**src/rtl/load_store_unit_pkg.sv**
```systemverilog
// Shared types and constants for the load/store unit: FSM states, access size
// codes and the bus widths used by the interface.
package lsu_pkg;

  typedef enum logic [2:0] {IDLE, RD, RDATA, WR, RESP} lsu_state_e;

  localparam logic [1:0] SZ_BYTE = 2'b00;
  localparam logic [1:0] SZ_HALF = 2'b01;
  localparam logic [1:0] SZ_WORD = 2'b10;

  localparam int unsigned LSU_DW = 32;
  localparam int unsigned LSU_AW = 32;

  // Illegal size 11 is reported separately, so it falls through to 4 here.
  function automatic logic [2:0] size_bytes(input logic [1:0] size);
    case (size)
      SZ_BYTE: return 3'd1;
      SZ_HALF: return 3'd2;
      default: return 3'd4;
    endcase
  endfunction

endpackage

```
**src/rtl/load_store_unit_if.sv**
```systemverilog
// Request/response handshake plus data-memory port of the load/store unit.
interface load_store_unit_if;
  import lsu_pkg::*;

  logic              req_valid;
  logic              req_ready;
  logic              req_we;
  logic [1:0]        req_size;
  logic              req_unsigned;
  logic [LSU_AW-1:0] req_addr;
  logic [LSU_DW-1:0] req_wdata;

  logic              resp_valid;
  logic              resp_ready;
  logic [LSU_DW-1:0] resp_rdata;
  logic              resp_err;

  logic              mem_wr_en;
  logic [LSU_AW-1:0] mem_addr;
  logic [LSU_DW-1:0] mem_din;
  logic [LSU_DW-1:0] mem_dout;

  modport slave (
    input  req_valid, req_we, req_size, req_unsigned, req_addr, req_wdata,
    input  resp_ready, mem_dout,
    output req_ready, resp_valid, resp_rdata, resp_err,
    output mem_wr_en, mem_addr, mem_din
  );

  modport master (
    output req_valid, req_we, req_size, req_unsigned, req_addr, req_wdata,
    output resp_ready, mem_dout,
    input  req_ready, resp_valid, resp_rdata, resp_err,
    input  mem_wr_en, mem_addr, mem_din
  );

endinterface

```
**src/rtl/load_store_unit_lane_align.sv**
```systemverilog
// Byte/half lane extraction with sign/zero extension for loads, and lane merge
// of store data into a memory word for read-modify-write stores.
module lsu_lane_align
  import lsu_pkg::*;
(
  input  logic [31:0] word,
  input  logic [1:0]  offset,
  input  logic [1:0]  size,
  input  logic        is_unsigned,
  input  logic [31:0] wdata,
  output logic [31:0] load_data,
  output logic [31:0] merged
);

  logic [7:0]  byte_lane;
  logic [15:0] half_lane;

  always_comb begin
    byte_lane = word[{offset, 3'b000} +: 8];
    half_lane = word[{offset[1], 4'b0000} +: 16];
    load_data = word;
    merged    = wdata;
    case (size)
      SZ_BYTE: begin
        load_data = {{24{~is_unsigned & byte_lane[7]}}, byte_lane};
        merged    = word;
        merged[{offset, 3'b000} +: 8] = wdata[7:0];
      end
      SZ_HALF: begin
        load_data = {{16{~is_unsigned & half_lane[15]}}, half_lane};
        merged    = word;
        merged[{offset[1], 4'b0000} +: 16] = wdata[15:0];
      end
      default: ;
    endcase
  end

endmodule

```
**src/rtl/load_store_unit.sv**
```systemverilog
// Memory-stage load/store unit: window/alignment check, sub-word loads with
// extension, and read-modify-write sub-word stores on a word-wide memory.
module load_store_unit
  import lsu_pkg::*;
#(
  parameter int unsigned             ADDR_WIDTH = 32,
  parameter int unsigned             DATA_WIDTH = 32,
  parameter logic [ADDR_WIDTH-1:0]   MEM_BASE   = 32'h0000_1000,
  parameter logic [ADDR_WIDTH-1:0]   MEM_LIMIT  = 32'h0000_1068
)
(
  input logic              clk,
  input logic              reset,
  load_store_unit_if.slave bus
);

  lsu_state_e state, state_next;

  logic [ADDR_WIDTH-1:0] addr_q;
  logic [1:0]            size_q;
  logic                  we_q;
  logic                  uns_q;
  logic                  err_q;
  logic [DATA_WIDTH-1:0] wdata_q;
  logic [DATA_WIDTH-1:0] rdata_q;

  logic                  accept;
  logic                  req_err;
  logic [ADDR_WIDTH:0]   req_end;
  logic [DATA_WIDTH-1:0] load_data;
  logic [DATA_WIDTH-1:0] merged;

  assign accept = bus.req_valid && (state == IDLE);

  always_comb begin
    req_end = {1'b0, bus.req_addr} + {{(ADDR_WIDTH-2){1'b0}}, size_bytes(bus.req_size)};
    req_err = (bus.req_size == 2'b11)
           || ((bus.req_size == SZ_HALF) && bus.req_addr[0])
           || ((bus.req_size == SZ_WORD) && (bus.req_addr[1:0] != 2'b00))
           || (bus.req_addr < MEM_BASE)
           || (req_end > {1'b0, MEM_LIMIT});
  end

  lsu_lane_align u_align (
    .word        (bus.mem_dout),
    .offset      (addr_q[1:0]),
    .size        (size_q),
    .is_unsigned (uns_q),
    .wdata       (wdata_q),
    .load_data   (load_data),
    .merged      (merged)
  );

  always_ff @(posedge clk or negedge reset) begin
    if (!reset) state <= IDLE;
    else        state <= state_next;
  end

  always_comb begin
    state_next = state;
    case (state)
      IDLE: begin
        if (accept) begin
          if (req_err)                                  state_next = RESP;
          else if (bus.req_we && bus.req_size == SZ_WORD) state_next = WR;
          else                                          state_next = RD;
        end
      end
      RD:      state_next = RDATA;
      RDATA:   state_next = we_q ? WR : RESP;
      WR:      state_next = RESP;
      RESP:    if (bus.resp_ready) state_next = IDLE;
      default: state_next = IDLE;
    endcase
  end

  // wdata_q doubles as the write register: raw data for word stores, and the
  // merged word captured in RDATA for sub-word stores.
  always_ff @(posedge clk or negedge reset) begin
    if (!reset) begin
      addr_q  <= '0;
      size_q  <= '0;
      we_q    <= 1'b0;
      uns_q   <= 1'b0;
      err_q   <= 1'b0;
      wdata_q <= '0;
      rdata_q <= '0;
    end else if (accept) begin
      addr_q  <= bus.req_addr;
      size_q  <= bus.req_size;
      we_q    <= bus.req_we;
      uns_q   <= bus.req_unsigned;
      err_q   <= req_err;
      wdata_q <= bus.req_wdata;
      rdata_q <= '0;
    end else if (state == RDATA) begin
      if (we_q) wdata_q <= merged;
      else      rdata_q <= load_data;
    end
  end

  always_comb begin
    bus.req_ready  = 1'b0;
    bus.resp_valid = 1'b0;
    bus.resp_rdata = '0;
    bus.resp_err   = 1'b0;
    bus.mem_wr_en  = 1'b0;
    bus.mem_addr   = '0;
    bus.mem_din    = '0;
    case (state)
      IDLE: bus.req_ready = 1'b1;
      RD:   bus.mem_addr  = {addr_q[ADDR_WIDTH-1:2], 2'b00};
      WR: begin
        bus.mem_wr_en = 1'b1;
        bus.mem_addr  = {addr_q[ADDR_WIDTH-1:2], 2'b00};
        bus.mem_din   = wdata_q;
      end
      RESP: begin
        bus.resp_valid = 1'b1;
        bus.resp_rdata = rdata_q;
        bus.resp_err   = err_q;
      end
      default: ;
    endcase
  end

endmodule

```
**src/flat_wrapper.sv**
```systemverilog
// flat-port wrapper written by rule: the top's interface ports become plain ports
module load_store_unit_flat import lsu_pkg::*;
#(
  parameter int unsigned             ADDR_WIDTH = 32,
  parameter int unsigned             DATA_WIDTH = 32,
  parameter logic [ADDR_WIDTH-1:0]   MEM_BASE   = 32'h0000_1000,
  parameter logic [ADDR_WIDTH-1:0]   MEM_LIMIT  = 32'h0000_1068
)
  (clk, reset, bus_req_valid, bus_req_we, bus_req_size, bus_req_unsigned, bus_req_addr, bus_req_wdata, bus_resp_ready, bus_mem_dout, bus_req_ready, bus_resp_valid, bus_resp_rdata, bus_resp_err, bus_mem_wr_en, bus_mem_addr, bus_mem_din);
  load_store_unit_if bus_i ();
  input logic clk;
  input logic reset;
  input wire logic [$bits(bus_i.req_valid)-1:0] bus_req_valid;
  input wire logic [$bits(bus_i.req_we)-1:0] bus_req_we;
  input wire logic [$bits(bus_i.req_size)-1:0] bus_req_size;
  input wire logic [$bits(bus_i.req_unsigned)-1:0] bus_req_unsigned;
  input wire logic [$bits(bus_i.req_addr)-1:0] bus_req_addr;
  input wire logic [$bits(bus_i.req_wdata)-1:0] bus_req_wdata;
  input wire logic [$bits(bus_i.resp_ready)-1:0] bus_resp_ready;
  input wire logic [$bits(bus_i.mem_dout)-1:0] bus_mem_dout;
  output wire logic [$bits(bus_i.req_ready)-1:0] bus_req_ready;
  output wire logic [$bits(bus_i.resp_valid)-1:0] bus_resp_valid;
  output wire logic [$bits(bus_i.resp_rdata)-1:0] bus_resp_rdata;
  output wire logic [$bits(bus_i.resp_err)-1:0] bus_resp_err;
  output wire logic [$bits(bus_i.mem_wr_en)-1:0] bus_mem_wr_en;
  output wire logic [$bits(bus_i.mem_addr)-1:0] bus_mem_addr;
  output wire logic [$bits(bus_i.mem_din)-1:0] bus_mem_din;
  assign bus_i.req_valid = bus_req_valid;
  assign bus_i.req_we = bus_req_we;
  assign bus_i.req_size = bus_req_size;
  assign bus_i.req_unsigned = bus_req_unsigned;
  assign bus_i.req_addr = bus_req_addr;
  assign bus_i.req_wdata = bus_req_wdata;
  assign bus_i.resp_ready = bus_resp_ready;
  assign bus_i.mem_dout = bus_mem_dout;
  assign bus_req_ready = bus_i.req_ready;
  assign bus_resp_valid = bus_i.resp_valid;
  assign bus_resp_rdata = bus_i.resp_rdata;
  assign bus_resp_err = bus_i.resp_err;
  assign bus_mem_wr_en = bus_i.mem_wr_en;
  assign bus_mem_addr = bus_i.mem_addr;
  assign bus_mem_din = bus_i.mem_din;
  load_store_unit #(.ADDR_WIDTH(ADDR_WIDTH), .DATA_WIDTH(DATA_WIDTH), .MEM_BASE(MEM_BASE), .MEM_LIMIT(MEM_LIMIT)) u_core (.clk(clk), .reset(reset), .bus(bus_i));
endmodule
```
**config.mk**
```make
export PLATFORM = asap7
export DESIGN_NAME = load_store_unit_flat
export DESIGN_NICKNAME = d
export VERILOG_FILES = /design/src/rtl/load_store_unit_pkg.sv /design/src/rtl/load_store_unit_if.sv /design/src/rtl/load_store_unit_lane_align.sv /design/src/rtl/load_store_unit.sv /design/src/flat_wrapper.sv
export SDC_FILE = /design/constraint.sdc
export NUM_CORES = 1
export LEC_CHECK = 0
export ABC_CLOCK_PERIOD_IN_PS = 240
export BUFFER_PORTS_ARGS = -buffer_cell BUFx4_ASAP7_75t_R
export CAP_MARGIN = 25
export CELL_PAD_IN_SITES_DETAIL_PLACEMENT = 2
export CELL_PAD_IN_SITES_GLOBAL_PLACEMENT = 2
export CORE_MARGIN = 2
export CORE_UTILIZATION = 31
export CORNER = BC
export DETAILED_ROUTE_END_ITERATION = 6
export PLACE_DENSITY_LB_ADDON = 0.1
export SLEW_MARGIN = 25
export SYNTH_ARGS = -nofsm -noshare
export SYNTH_HDL_FRONTEND = slang
export SYNTH_SLANG_ARGS = --single-unit
export TNS_END_PERCENT = 5
```
**constraint.sdc**
```tcl
# times in ps, capacitances in fF
create_clock -name clk -period 240 [get_ports clk]
set_input_delay 48 -clock clk [delete_from_list [all_inputs] [get_ports clk]]
set_output_delay 48 -clock clk [all_outputs]
set_load 0.5 [all_outputs]
```
==> run metrics, run 1 <==
area share of xor/xnor cells in the synthesized design 0.0160; setup ws final -27.6 ps; DRT iter0 DRCs 191; Final Cell Area 140 sq um; origin of the worst min-delay path bus_resp_ready; fraction of layout cells with a size suffix above 1 0.435; die height 22.1 um; Worst setup SP type register; final hold vios 0; WL final 3730 um; Clock Path Buffers 2; routed len/inst 2.95 um; DIE AREA 487 sq um; Cell Rows 66; clock-pin slew on the worst setup and hold paths 23 ps; core area 320 sq um; Root Driver BUFx4; initial core utilization 0.316; unrepaired setup endpoints after global routing yes; Vias 8,902; H-tree lvl count 3; Fmax 3740 MHz; Peak VDD IR 6.47 mV; WP data required 192 ps; DR pass1 iterations 4; clk_skew 3.96 ps; largest net degree at the start of global routing 41; Cells on Worst Hold Path 2; Synth Instances 756; # fillers 2,089; Worst EP arrival 220 ps; simple logic cell fraction of the synthesized area 0.224; failing checks setup timing; GP Congestion 0.567; register bit total from synthesis 104; commonest non-fill, non-tap cells in the layout BUFx4, DFFASRHQNx1, TIEHIx1, NOR2x1, BUFx3; Slew headroom 0.686; Pleak 76.2 nW; most common cell after layout, fill and taps aside BUFx4; Final min period 268 ps; final setup vio count 97; flop-to-flop setup slack 5 ps; Critical R2R Launch u_core.addr_q[1]; fin nets 1,228; drt drc 0; Inserted Diodes 0; CTS sink count 104; Vias/cell 7.06; Final Cycle Share 1.11; complex-gate fraction of the synthesized area 0.292; ANT nets after route 0; placed cell area 135 sq um; Post-Layout Cell Count 1,261; largest family of logic cells by synthesized area compound AO/OA/AOI/OAI gates; status finished with violations; number of global-route vias before repair 8,692; # Max-Cap Violations 0; Final HPWL DP 2970 um; reg2reg end u_core.rdata_q[30]; critical path class reg -> out; later-pin clock latency in the skew report 51 ps; I/O pin count 204; Hold Crit Class in -> reg; Max FO, Critical Path 9; post-synthesis sequential area ratio 0.390; first-pass GRT wire length 5390 um; fin. max-slew vios 0; total power 3.29 mW; hold-fix buffer count after cts 0; post-synthesis cell area 101 sq um; gr ovfl total 0; Area Growth Syn to Fin 38.3%; Fin Hold WS 4.58 ps; placed cell count 1,232; Distinct cells, synth 40; worst-margin pin slew 100 ps; adder-cell share of the synthesized area 0; Tot GR Track Use 0.0905; synth warn 1; Syn Area/Cell 0.134 sq um; CTS tree built; Die Wd 22.1 um; number of buffers added on ports 201; PD cells 23,500 nW/um^2; cells on worst reg2reg path 8; number of buffers created by CTS 9; worst hold endpoint u_core.state[2]; Worst setup EP type output port
==> final cells by class <==
class | instances | area (sq um) | area share
multi-input combinational | 511 | 54.7 | 0.391
clock inverter | 1 | 0.0729 | 0.000521
sequential | 104 | 39.4 | 0.282
tap | 132 | 3.85 | 0.0275
clock buffer | 15 | 1.88 | 0.0134
inverter | 84 | 3.70 | 0.0265
timing repair buffer | 308 | 31.6 | 0.226
tie | 106 | 4.64 | 0.0331
==> synth_stat cells <==
cell type / n / area share
AND3x1: 20 / 0.017
AOI22x1: 8 / 0.012
AND5x2: 1 / 0.0029
XNOR2x2: 8 / 0.013
AO221x1: 25 / 0.036
BUFx2: 52 / 0.037
NOR2x1: 106 / 0.092
OR2x2: 5 / 0.0043
BUFx4: 1 / 0.0010
TIEHIx1: 1 / 0.00043
TIELOx1: 1 / 0.00043
BUFx3: 1 / 0.00087
AND3x2: 1 / 0.0010
OR4x1: 6 / 0.0061
AOI211x1: 1 / 0.0017
AND2x2: 48 / 0.042
OA22x2: 2 / 0.0029
DFFASRHQNx1: 104 / 0.39
NAND2x1: 8 / 0.0069
BUFx6f: 1 / 0.0014
XNOR2x1: 1 / 0.0017
AO222x2: 7 / 0.012
NAND3x1: 3 / 0.0048
INVx1: 84 / 0.036
AO221x2: 1 / 0.0016
AO21x1: 85 / 0.074
AO22x1: 15 / 0.019
AND4x1: 16 / 0.016
OR5x1: 1 / 0.0012
OAI22x1: 24 / 0.035
AO32x1: 1 / 0.0012
OA211x2: 38 / 0.044
OAI21x1: 4 / 0.0046
XOR2x2: 1 / 0.0016
AOI21x1: 16 / 0.018
OR2x4: 1 / 0.0012
OA21x2: 30 / 0.030
OR3x1: 10 / 0.0087
AND5x1: 10 / 0.012
AND4x2: 8 / 0.0092
==> power by group <==
part	switching [mW]	leakage (nW)	total (mW)	internal, mW
clock	0.223	1.58	0.419	0.196
sequential	0.194	11.5	1.06	0.865
combinational	0.928	63.2	1.81	0.881
total	1.35	76.2	3.29	1.94
==> state kept, by name, indices dropped and copies added, names as in the netlist <==
register,cells
u_core.addr_q,32
u_core.err_q,1
u_core.rdata_q,32
u_core.we_q,1
u_core.uns_q,1
u_core.wdata_q,32
u_core.size_q,2
u_core.state,3
==> per-stage QoR <==
step                 util  worst slack, ps  TNS (ps)
floorplan               -            -23.4     -94.7
global placement    0.421            -44.9      -166
detailed placement  0.421            -46.5      -172
CTS                 0.432            -27.5     -1867
global route        0.436            -36.2     -2625
finish              0.436            -27.6     -1616
==> worst max-delay path by stage <==
stage / start / endpoint / slack [ps] / cells past startpoint
6_report: u_core.state[2] / bus_resp_rdata[11] / -28 / 7
4_1_cts: u_core.state[2] / bus_mem_din[3] / -28 / 7
5_1_grt: u_core.state[2] / bus_resp_rdata[11] / -36 / 7
3_3_place_gp: bus_req_addr[3] / u_core.state[1] / -45 / 9
3_5_place_dp: bus_req_addr[3] / u_core.state[1] / -46 / 9
2_1_floorplan: bus_req_addr[3] / u_core.state[1] / -23 / 8
==> logic make-up after synthesis <==
family                 after synthesis
buffers and inverters              139
AO/OA/AOI/OAI                      257
other                                2
flip-flops                         104
XOR/XNOR                            10
AND/OR/NAND/NOR                    244
==> critical path, stage by stage (launching register included) <==
cell and delay (ps):
DFFASRHQNx1 46, BUFx3 18, BUFx3 13, OR3x2 30, BUFx6f 18, BUFx12f 15
NOR2x2 9, BUFx4f 13
==> repair_timing <==
action / 4_1_cts / 5_1_grt
setup buffers: 4 / 5
endpoints found under the setup margin: 97 / 120
cloned: 3 / 1
pin swaps: 2 / 3
gates resized for setup: 50 / 22
==> routing by layer <==
layer  wire (um)  GRT usage  up-vias
M3          1890      0.194      414
M6             0          0        0
M2          1350      0.182     5054
M5           176     0.0291        0
M7             0          0        -
M1             -          -     3309
M4           316     0.0347      125
Power figures use the tool's default switching activity.
==> inputs of run 2 (changes only) <==
--- a/config.mk
+++ b/config.mk
@@ -5,13 +5,13 @@
 export SDC_FILE = /design/constraint.sdc
 export NUM_CORES = 1
 export LEC_CHECK = 0
-export ABC_CLOCK_PERIOD_IN_PS = 240
+export ABC_CLOCK_PERIOD_IN_PS = 320
 export BUFFER_PORTS_ARGS = -buffer_cell BUFx4_ASAP7_75t_R
-export CAP_MARGIN = 25
+export CAP_MARGIN = 40
 export CELL_PAD_IN_SITES_DETAIL_PLACEMENT = 2
 export CELL_PAD_IN_SITES_GLOBAL_PLACEMENT = 2
 export CORE_MARGIN = 2
-export CORE_UTILIZATION = 31
+export CORE_UTILIZATION = 37
 export CORNER = BC
 export DETAILED_ROUTE_END_ITERATION = 6
 export PLACE_DENSITY_LB_ADDON = 0.1
==> constraint.sdc (replaced) <==
# times in ps, capacitances in fF
create_clock -name clk -period 320 [get_ports clk]
set_input_delay 64 -clock clk [delete_from_list [all_inputs] [get_ports clk]]
set_output_delay 64 -clock clk [all_outputs]
set_load 0.5 [all_outputs]
==> run metrics, run 2 (synthesized netlist as in run 1, its figures left out) <==
status complete, no violations; M4 WL 355 um; WP data required 256 ps; Max FO, Critical Path 12; Vias 8,651; Finished Core Util 0.487; final hold vios 0; number of buffer and inverter stages on the critical path 3; GP Congestion 0.558; unrepaired setup endpoints after global routing no; CTS sink count 104; hold-fix buffer count after cts 0; clk_skew 3.84 ps; Final Cycle Share 0.949; routed len/inst 2.92 um; number of global-route vias before repair 8,231; Slew headroom 0.491; top layer in use M5; Root Driver BUFx4; worst-margin pin slew 163 ps; most common cell after layout, fill and taps aside BUFx4; CP Cell Sequence INVx1 -> NAND2x1 -> BUFx6f -> NOR2x1 -> BUFx4; CTS tree built; first-pass GRT wire length 4990 um; PD cells 17,900 nW/um^2; WL final 3400 um; number of buffers created by CTS 9; core area 267 sq um; Cell Rows 60; Worst setup EP type output port; Crit path max-delay family buffers and inverters; ANT nets after route 0; Top Registers u_core.addr_q: 32 flops, u_core.rdata_q: 32 flops, u_core.wdata_q: 32 flops; Final min period 304 ps; clock-pin slew on the worst setup and hold paths 25 ps; number of buffers added on ports 201; Inserted Diodes 0; final setup vio count 0; total power 2.32 mW; Die Wd 20.5 um; Post-CTS Setup Bufs 0; Max stage delay on crit path 54 ps; later-pin clock latency in the skew report 51 ps; DRT M2 WL 1180 um; fin. max-slew vios 0; drt drc 0; placed cell area 128 sq um; Final HPWL DP 2720 um; Pleak 67.1 nW; Area Growth Syn to Fin 28.6%; Fmax 3290 MHz; critical path class reg -> out; DIE AREA 422 sq um; Worst setup SP type register; Hold Crit Class in -> async; I/O pin count 204; Total Neg Setup Slack 0 ps; H-tree lvl count 3; gr ovfl total 0; Vias/cell 7.42; DRT iter0 DRCs 290; Worst EP arrival 240 ps; fraction of layout cells with a size suffix above 1 0.376; commonest non-fill, non-tap cells in the layout BUFx4, NOR2x1, DFFASRHQNx1, TIEHIx1, AO21x1; largest net degree at the start of global routing 56; die height 20.5 um; Tot GR Track Use 0.0935; Final Cell Area 130 sq um; initial core utilization 0.379; Clock Path Buffers 2; fin nets 1,145; # Max-Cap Violations 0; Peak VDD IR 5.91 mV; WL M3 1700 um; CP max stage cell DFFASRHQNx1; DR pass1 iterations 4
==> run 2: cell types whose count changed in the layout (fill, tap and decap cells not counted), sizes merged <==
cell,delta
INV,+3
BUF,-86
==> run 2: cell type report <==
type	count	area, sq um
Timing Repair Buffer	225	23.1
Fill cell	1853	137
Multi-Input combinational cell	511	53.8
Sequential cell	104	39.4
Inverter	84	3.69
Tap cell	120	3.50
Clock inverter	4	0.394
Tie cell	106	4.64
Clock buffer	12	1.50
==> run 2: final timing paths <==
| check | from | to | slack, ps | cells after the start |
|---|---|---|---|---|
| setup / recovery | u_core.state[0] | bus_mem_addr[14] | 16 | 5 |
| hold / removal | reset | u_core.wdata_q[21] | 16 | 1 |
| setup reg to reg | u_core.state[2] | u_core.wdata_q[27] | 49 | 6 |
| hold reg to reg | u_core.rdata_q[28] | u_core.rdata_q[28] | 41 | 1 |
| max in group asynchronous | reset | u_core.rdata_q[0] | 199 | 2 |
| min in group clk | bus_resp_ready | u_core.state[2] | 20 | 2 |
==> run 2: repair_timing <==
item                                    CTS  global route
resized for setup                         0             1
endpoints found under the setup margin    0            15
hold endpoints to repair                  0             0
==> run 2: per-layer routing <==
metal  up-vias  global-route usage
M7           -                   0
M6           0                   0
M5           0              0.0301
M4         122              0.0389
M3         540               0.195
M2        4846               0.191
M1        3143                   -
==> run 2: metrics by stage <==
| step | setup slack [ps] | hold WS [ps] | instances |
|---|---|---|---|
| floorplan | 35.1 | 38.9 | 860 |
| global placement | 8.77 | 39.8 | 1150 |
| detailed placement | 6.01 | 40.1 | 1150 |
| CTS | 3.89 | 18.4 | 1166 |
| global route | 6.96 | 14.6 | 1166 |
| finish | 16.4 | 15.8 | 1166 |
==> run 2: where the power goes <==
| part | total (mW) | internal, mW | switching [mW] | leakage (nW) |
|---|---|---|---|---|
| combinational | 1.20 | 0.566 | 0.638 | 54.1 |
| sequential | 0.810 | 0.649 | 0.161 | 11.5 |
| clock | 0.308 | 0.127 | 0.181 | 1.53 |
| total | 2.32 | 1.34 | 0.980 | 67.1 |
==> inputs of run 3 (changes only) <==
--- a/config.mk
+++ b/config.mk
@@ -5,15 +5,15 @@
 export SDC_FILE = /design/constraint.sdc
 export NUM_CORES = 1
 export LEC_CHECK = 0
-export ABC_CLOCK_PERIOD_IN_PS = 320
+export ABC_CLOCK_PERIOD_IN_PS = 390
 export BUFFER_PORTS_ARGS = -buffer_cell BUFx4_ASAP7_75t_R
-export CAP_MARGIN = 40
 export CELL_PAD_IN_SITES_DETAIL_PLACEMENT = 2
 export CELL_PAD_IN_SITES_GLOBAL_PLACEMENT = 2
 export CORE_MARGIN = 2
 export CORE_UTILIZATION = 37
 export CORNER = BC
 export DETAILED_ROUTE_END_ITERATION = 6
+export HOLD_SLACK_MARGIN = 6.0
 export PLACE_DENSITY_LB_ADDON = 0.1
 export SLEW_MARGIN = 25
 export SYNTH_ARGS = -nofsm -noshare
==> constraint.sdc (replaced) <==
# times in ps, capacitances in fF
create_clock -name clk -period 390 [get_ports clk]
set_input_delay 78 -clock clk [delete_from_list [all_inputs] [get_ports clk]]
set_output_delay 78 -clock clk [all_outputs]
set_load 0.5 [all_outputs]
==> run metrics, run 3 (synthesized netlist as in run 1, its figures left out) <==
placed cell count 1,137; share of power burned in registers 0.355; P_sw 0.793 mW; M4 WL 381 um; Crit. Startpoint u_core.state[2]; Vias 8,719; Top Registers u_core.addr_q: 32 flops, u_core.rdata_q: 32 flops, u_core.wdata_q: 32 flops; GP Congestion 0.558; WL final 3370 um; CP Cell Sequence INVx1 -> OR3x1 -> INVx1 -> BUFx3 -> AND2x2 -> BUFx4; Cell Rows 60; Post-CTS Setup Bufs 0; Post-Layout Cell Count 1,153; Peak VDD IR 4.62 mV; fin nets 1,132; Area Growth Syn to Fin 26.8%; Crit path max-delay family buffers and inverters; CP max stage cell DFFASRHQNx1; footprint of the multi-input gates 53.8 sq um; later-pin clock latency in the skew report 50 ps; Clock Path Buffers 2; H-tree lvl count 3; Root Driver BUFx4; ANT nets after route 0; I/O pin count 204; PD cells 14,500 nW/um^2; number of buffers created by CTS 9; gr ovfl total 0; critical path class reg -> out; Net Sw Frac 0.426; fin. max-slew vios 0; final setup vio count 0; DIE AREA 422 sq um; Die Wd 20.5 um; CTS sink count 104; drt drc 0; Critical R2R Launch u_core.addr_q[1]; initial core utilization 0.379; # fillers 1,806; worst-margin pin slew 187 ps; Inserted Diodes 0; die height 20.5 um; hold-fix buffer count after cts 0; first-pass GRT wire length 4950 um; Fmax 2870 MHz; DR pass1 iterations 5; commonest non-fill, non-tap cells in the layout BUFx4, NOR2x1, DFFASRHQNx1, TIEHIx1, AO21x1; Vias/cell 7.56; Internal 1.07 mW; DRT M2 WL 1170 um; WL M3 1660 um; largest net degree at the start of global routing 75; Tot GR Track Use 0.0925; DRT iter0 DRCs 187; WP data required 312 ps; Worst setup EP type output port; clk_skew 3.39 ps; # Max-Cap Violations 0; status complete, no violations; Pleak 65.0 nW; Top cell by count, worst path INVx1; routed len/inst 2.92 um; Worst EP arrival 271 ps; Final min period 349 ps; Slew headroom 0.416; Hold Crit Class in -> reg; number of buffers added on ports 201; CTS tree built; Final HPWL DP 2640 um; core area 267 sq um; Max stage delay on crit path 58 ps; fraction of layout cells with a size suffix above 1 0.367; number of buffer and inverter stages on the critical path 4; Worst setup SP type register; origin of the worst min-delay path bus_resp_ready; Clk pwr share 0.121; clock-pin slew on the worst setup and hold paths 23 ps; final hold vios 0; most common cell after layout, fill and taps aside BUFx4; unrepaired setup endpoints after global routing no; CTS resizes 0; Total Neg Setup Slack 0 ps; Max FO, Critical Path 26; Logic pwr share 0.524; number of global-route vias before repair 8,086; Final Cycle Share 0.894; FF/Latch Area 39.4 sq um
-- run 3: cell count changes in the layout (fill, tap and decap cells not counted), sizes merged --
cell  delta
BUF     -13
-- run 3: layout make-up --
| cell class | instances | share of cell area |
|---|---|---|
| Tap cell | 120 | 0.0273 |
| Tie cell | 106 | 0.0362 |
| Clock inverter | 4 | 0.00273 |
| Timing Repair Buffer | 212 | 0.168 |
| Clock buffer | 12 | 0.00966 |
| Inverter | 84 | 0.0287 |
| Multi-Input combinational cell | 511 | 0.420 |
| Sequential cell | 104 | 0.307 |
-- run 3: through the flow --
stage	area [sq um]	util	setup slack (ps)	total power, mW	hold slack, ps
2_1_floorplan	106	-	91.1	1.48	38.9
3_3_place_gp	127	0.475	64.6	1.64	39.7
3_5_place_dp	127	0.475	64.3	1.65	40.1
4_1_cts	128	0.481	42.5	1.87	32.2
5_1_grt	128	0.481	32.1	1.93	30.8
6_report	128	0.481	41.3	1.86	34.6
-- run 3: per-layer routing --
metal,GRT usage,vias up,share of wire
M4,0.0392,120,0.11
M6,0,0,0
M1,-,3116,-
M2,0.192,4913,0.35
M3,0.190,568,0.49
M7,0,-,0
M5,0.0296,2,0.046
-- run 3: final timing paths --
path                       depth (start not counted)                  to  slack [ps]
setup / recovery                                   6     bus_mem_din[29]          41
hold / removal                                     2     u_core.state[2]          35
setup reg to reg                                   9  u_core.rdata_q[28]          99
hold reg to reg                                    1  u_core.rdata_q[30]          40
max in group asynchronous                          2   u_core.rdata_q[3]         276
min in group asynchronous                          1  u_core.wdata_q[21]          42
-- run 3: power groups by stage --
stage | registers (mW) | logic (mW) | clock network, mW
final | 0.662 | 0.976 | 0.225
after global routing | 0.670 | 1.02 | 0.238
after CTS | 0.662 | 0.976 | 0.228
after detailed placement | 0.674 | 0.973 | 0
after global placement | 0.672 | 0.967 | 0
after floorplan | 0.648 | 0.831 | 0
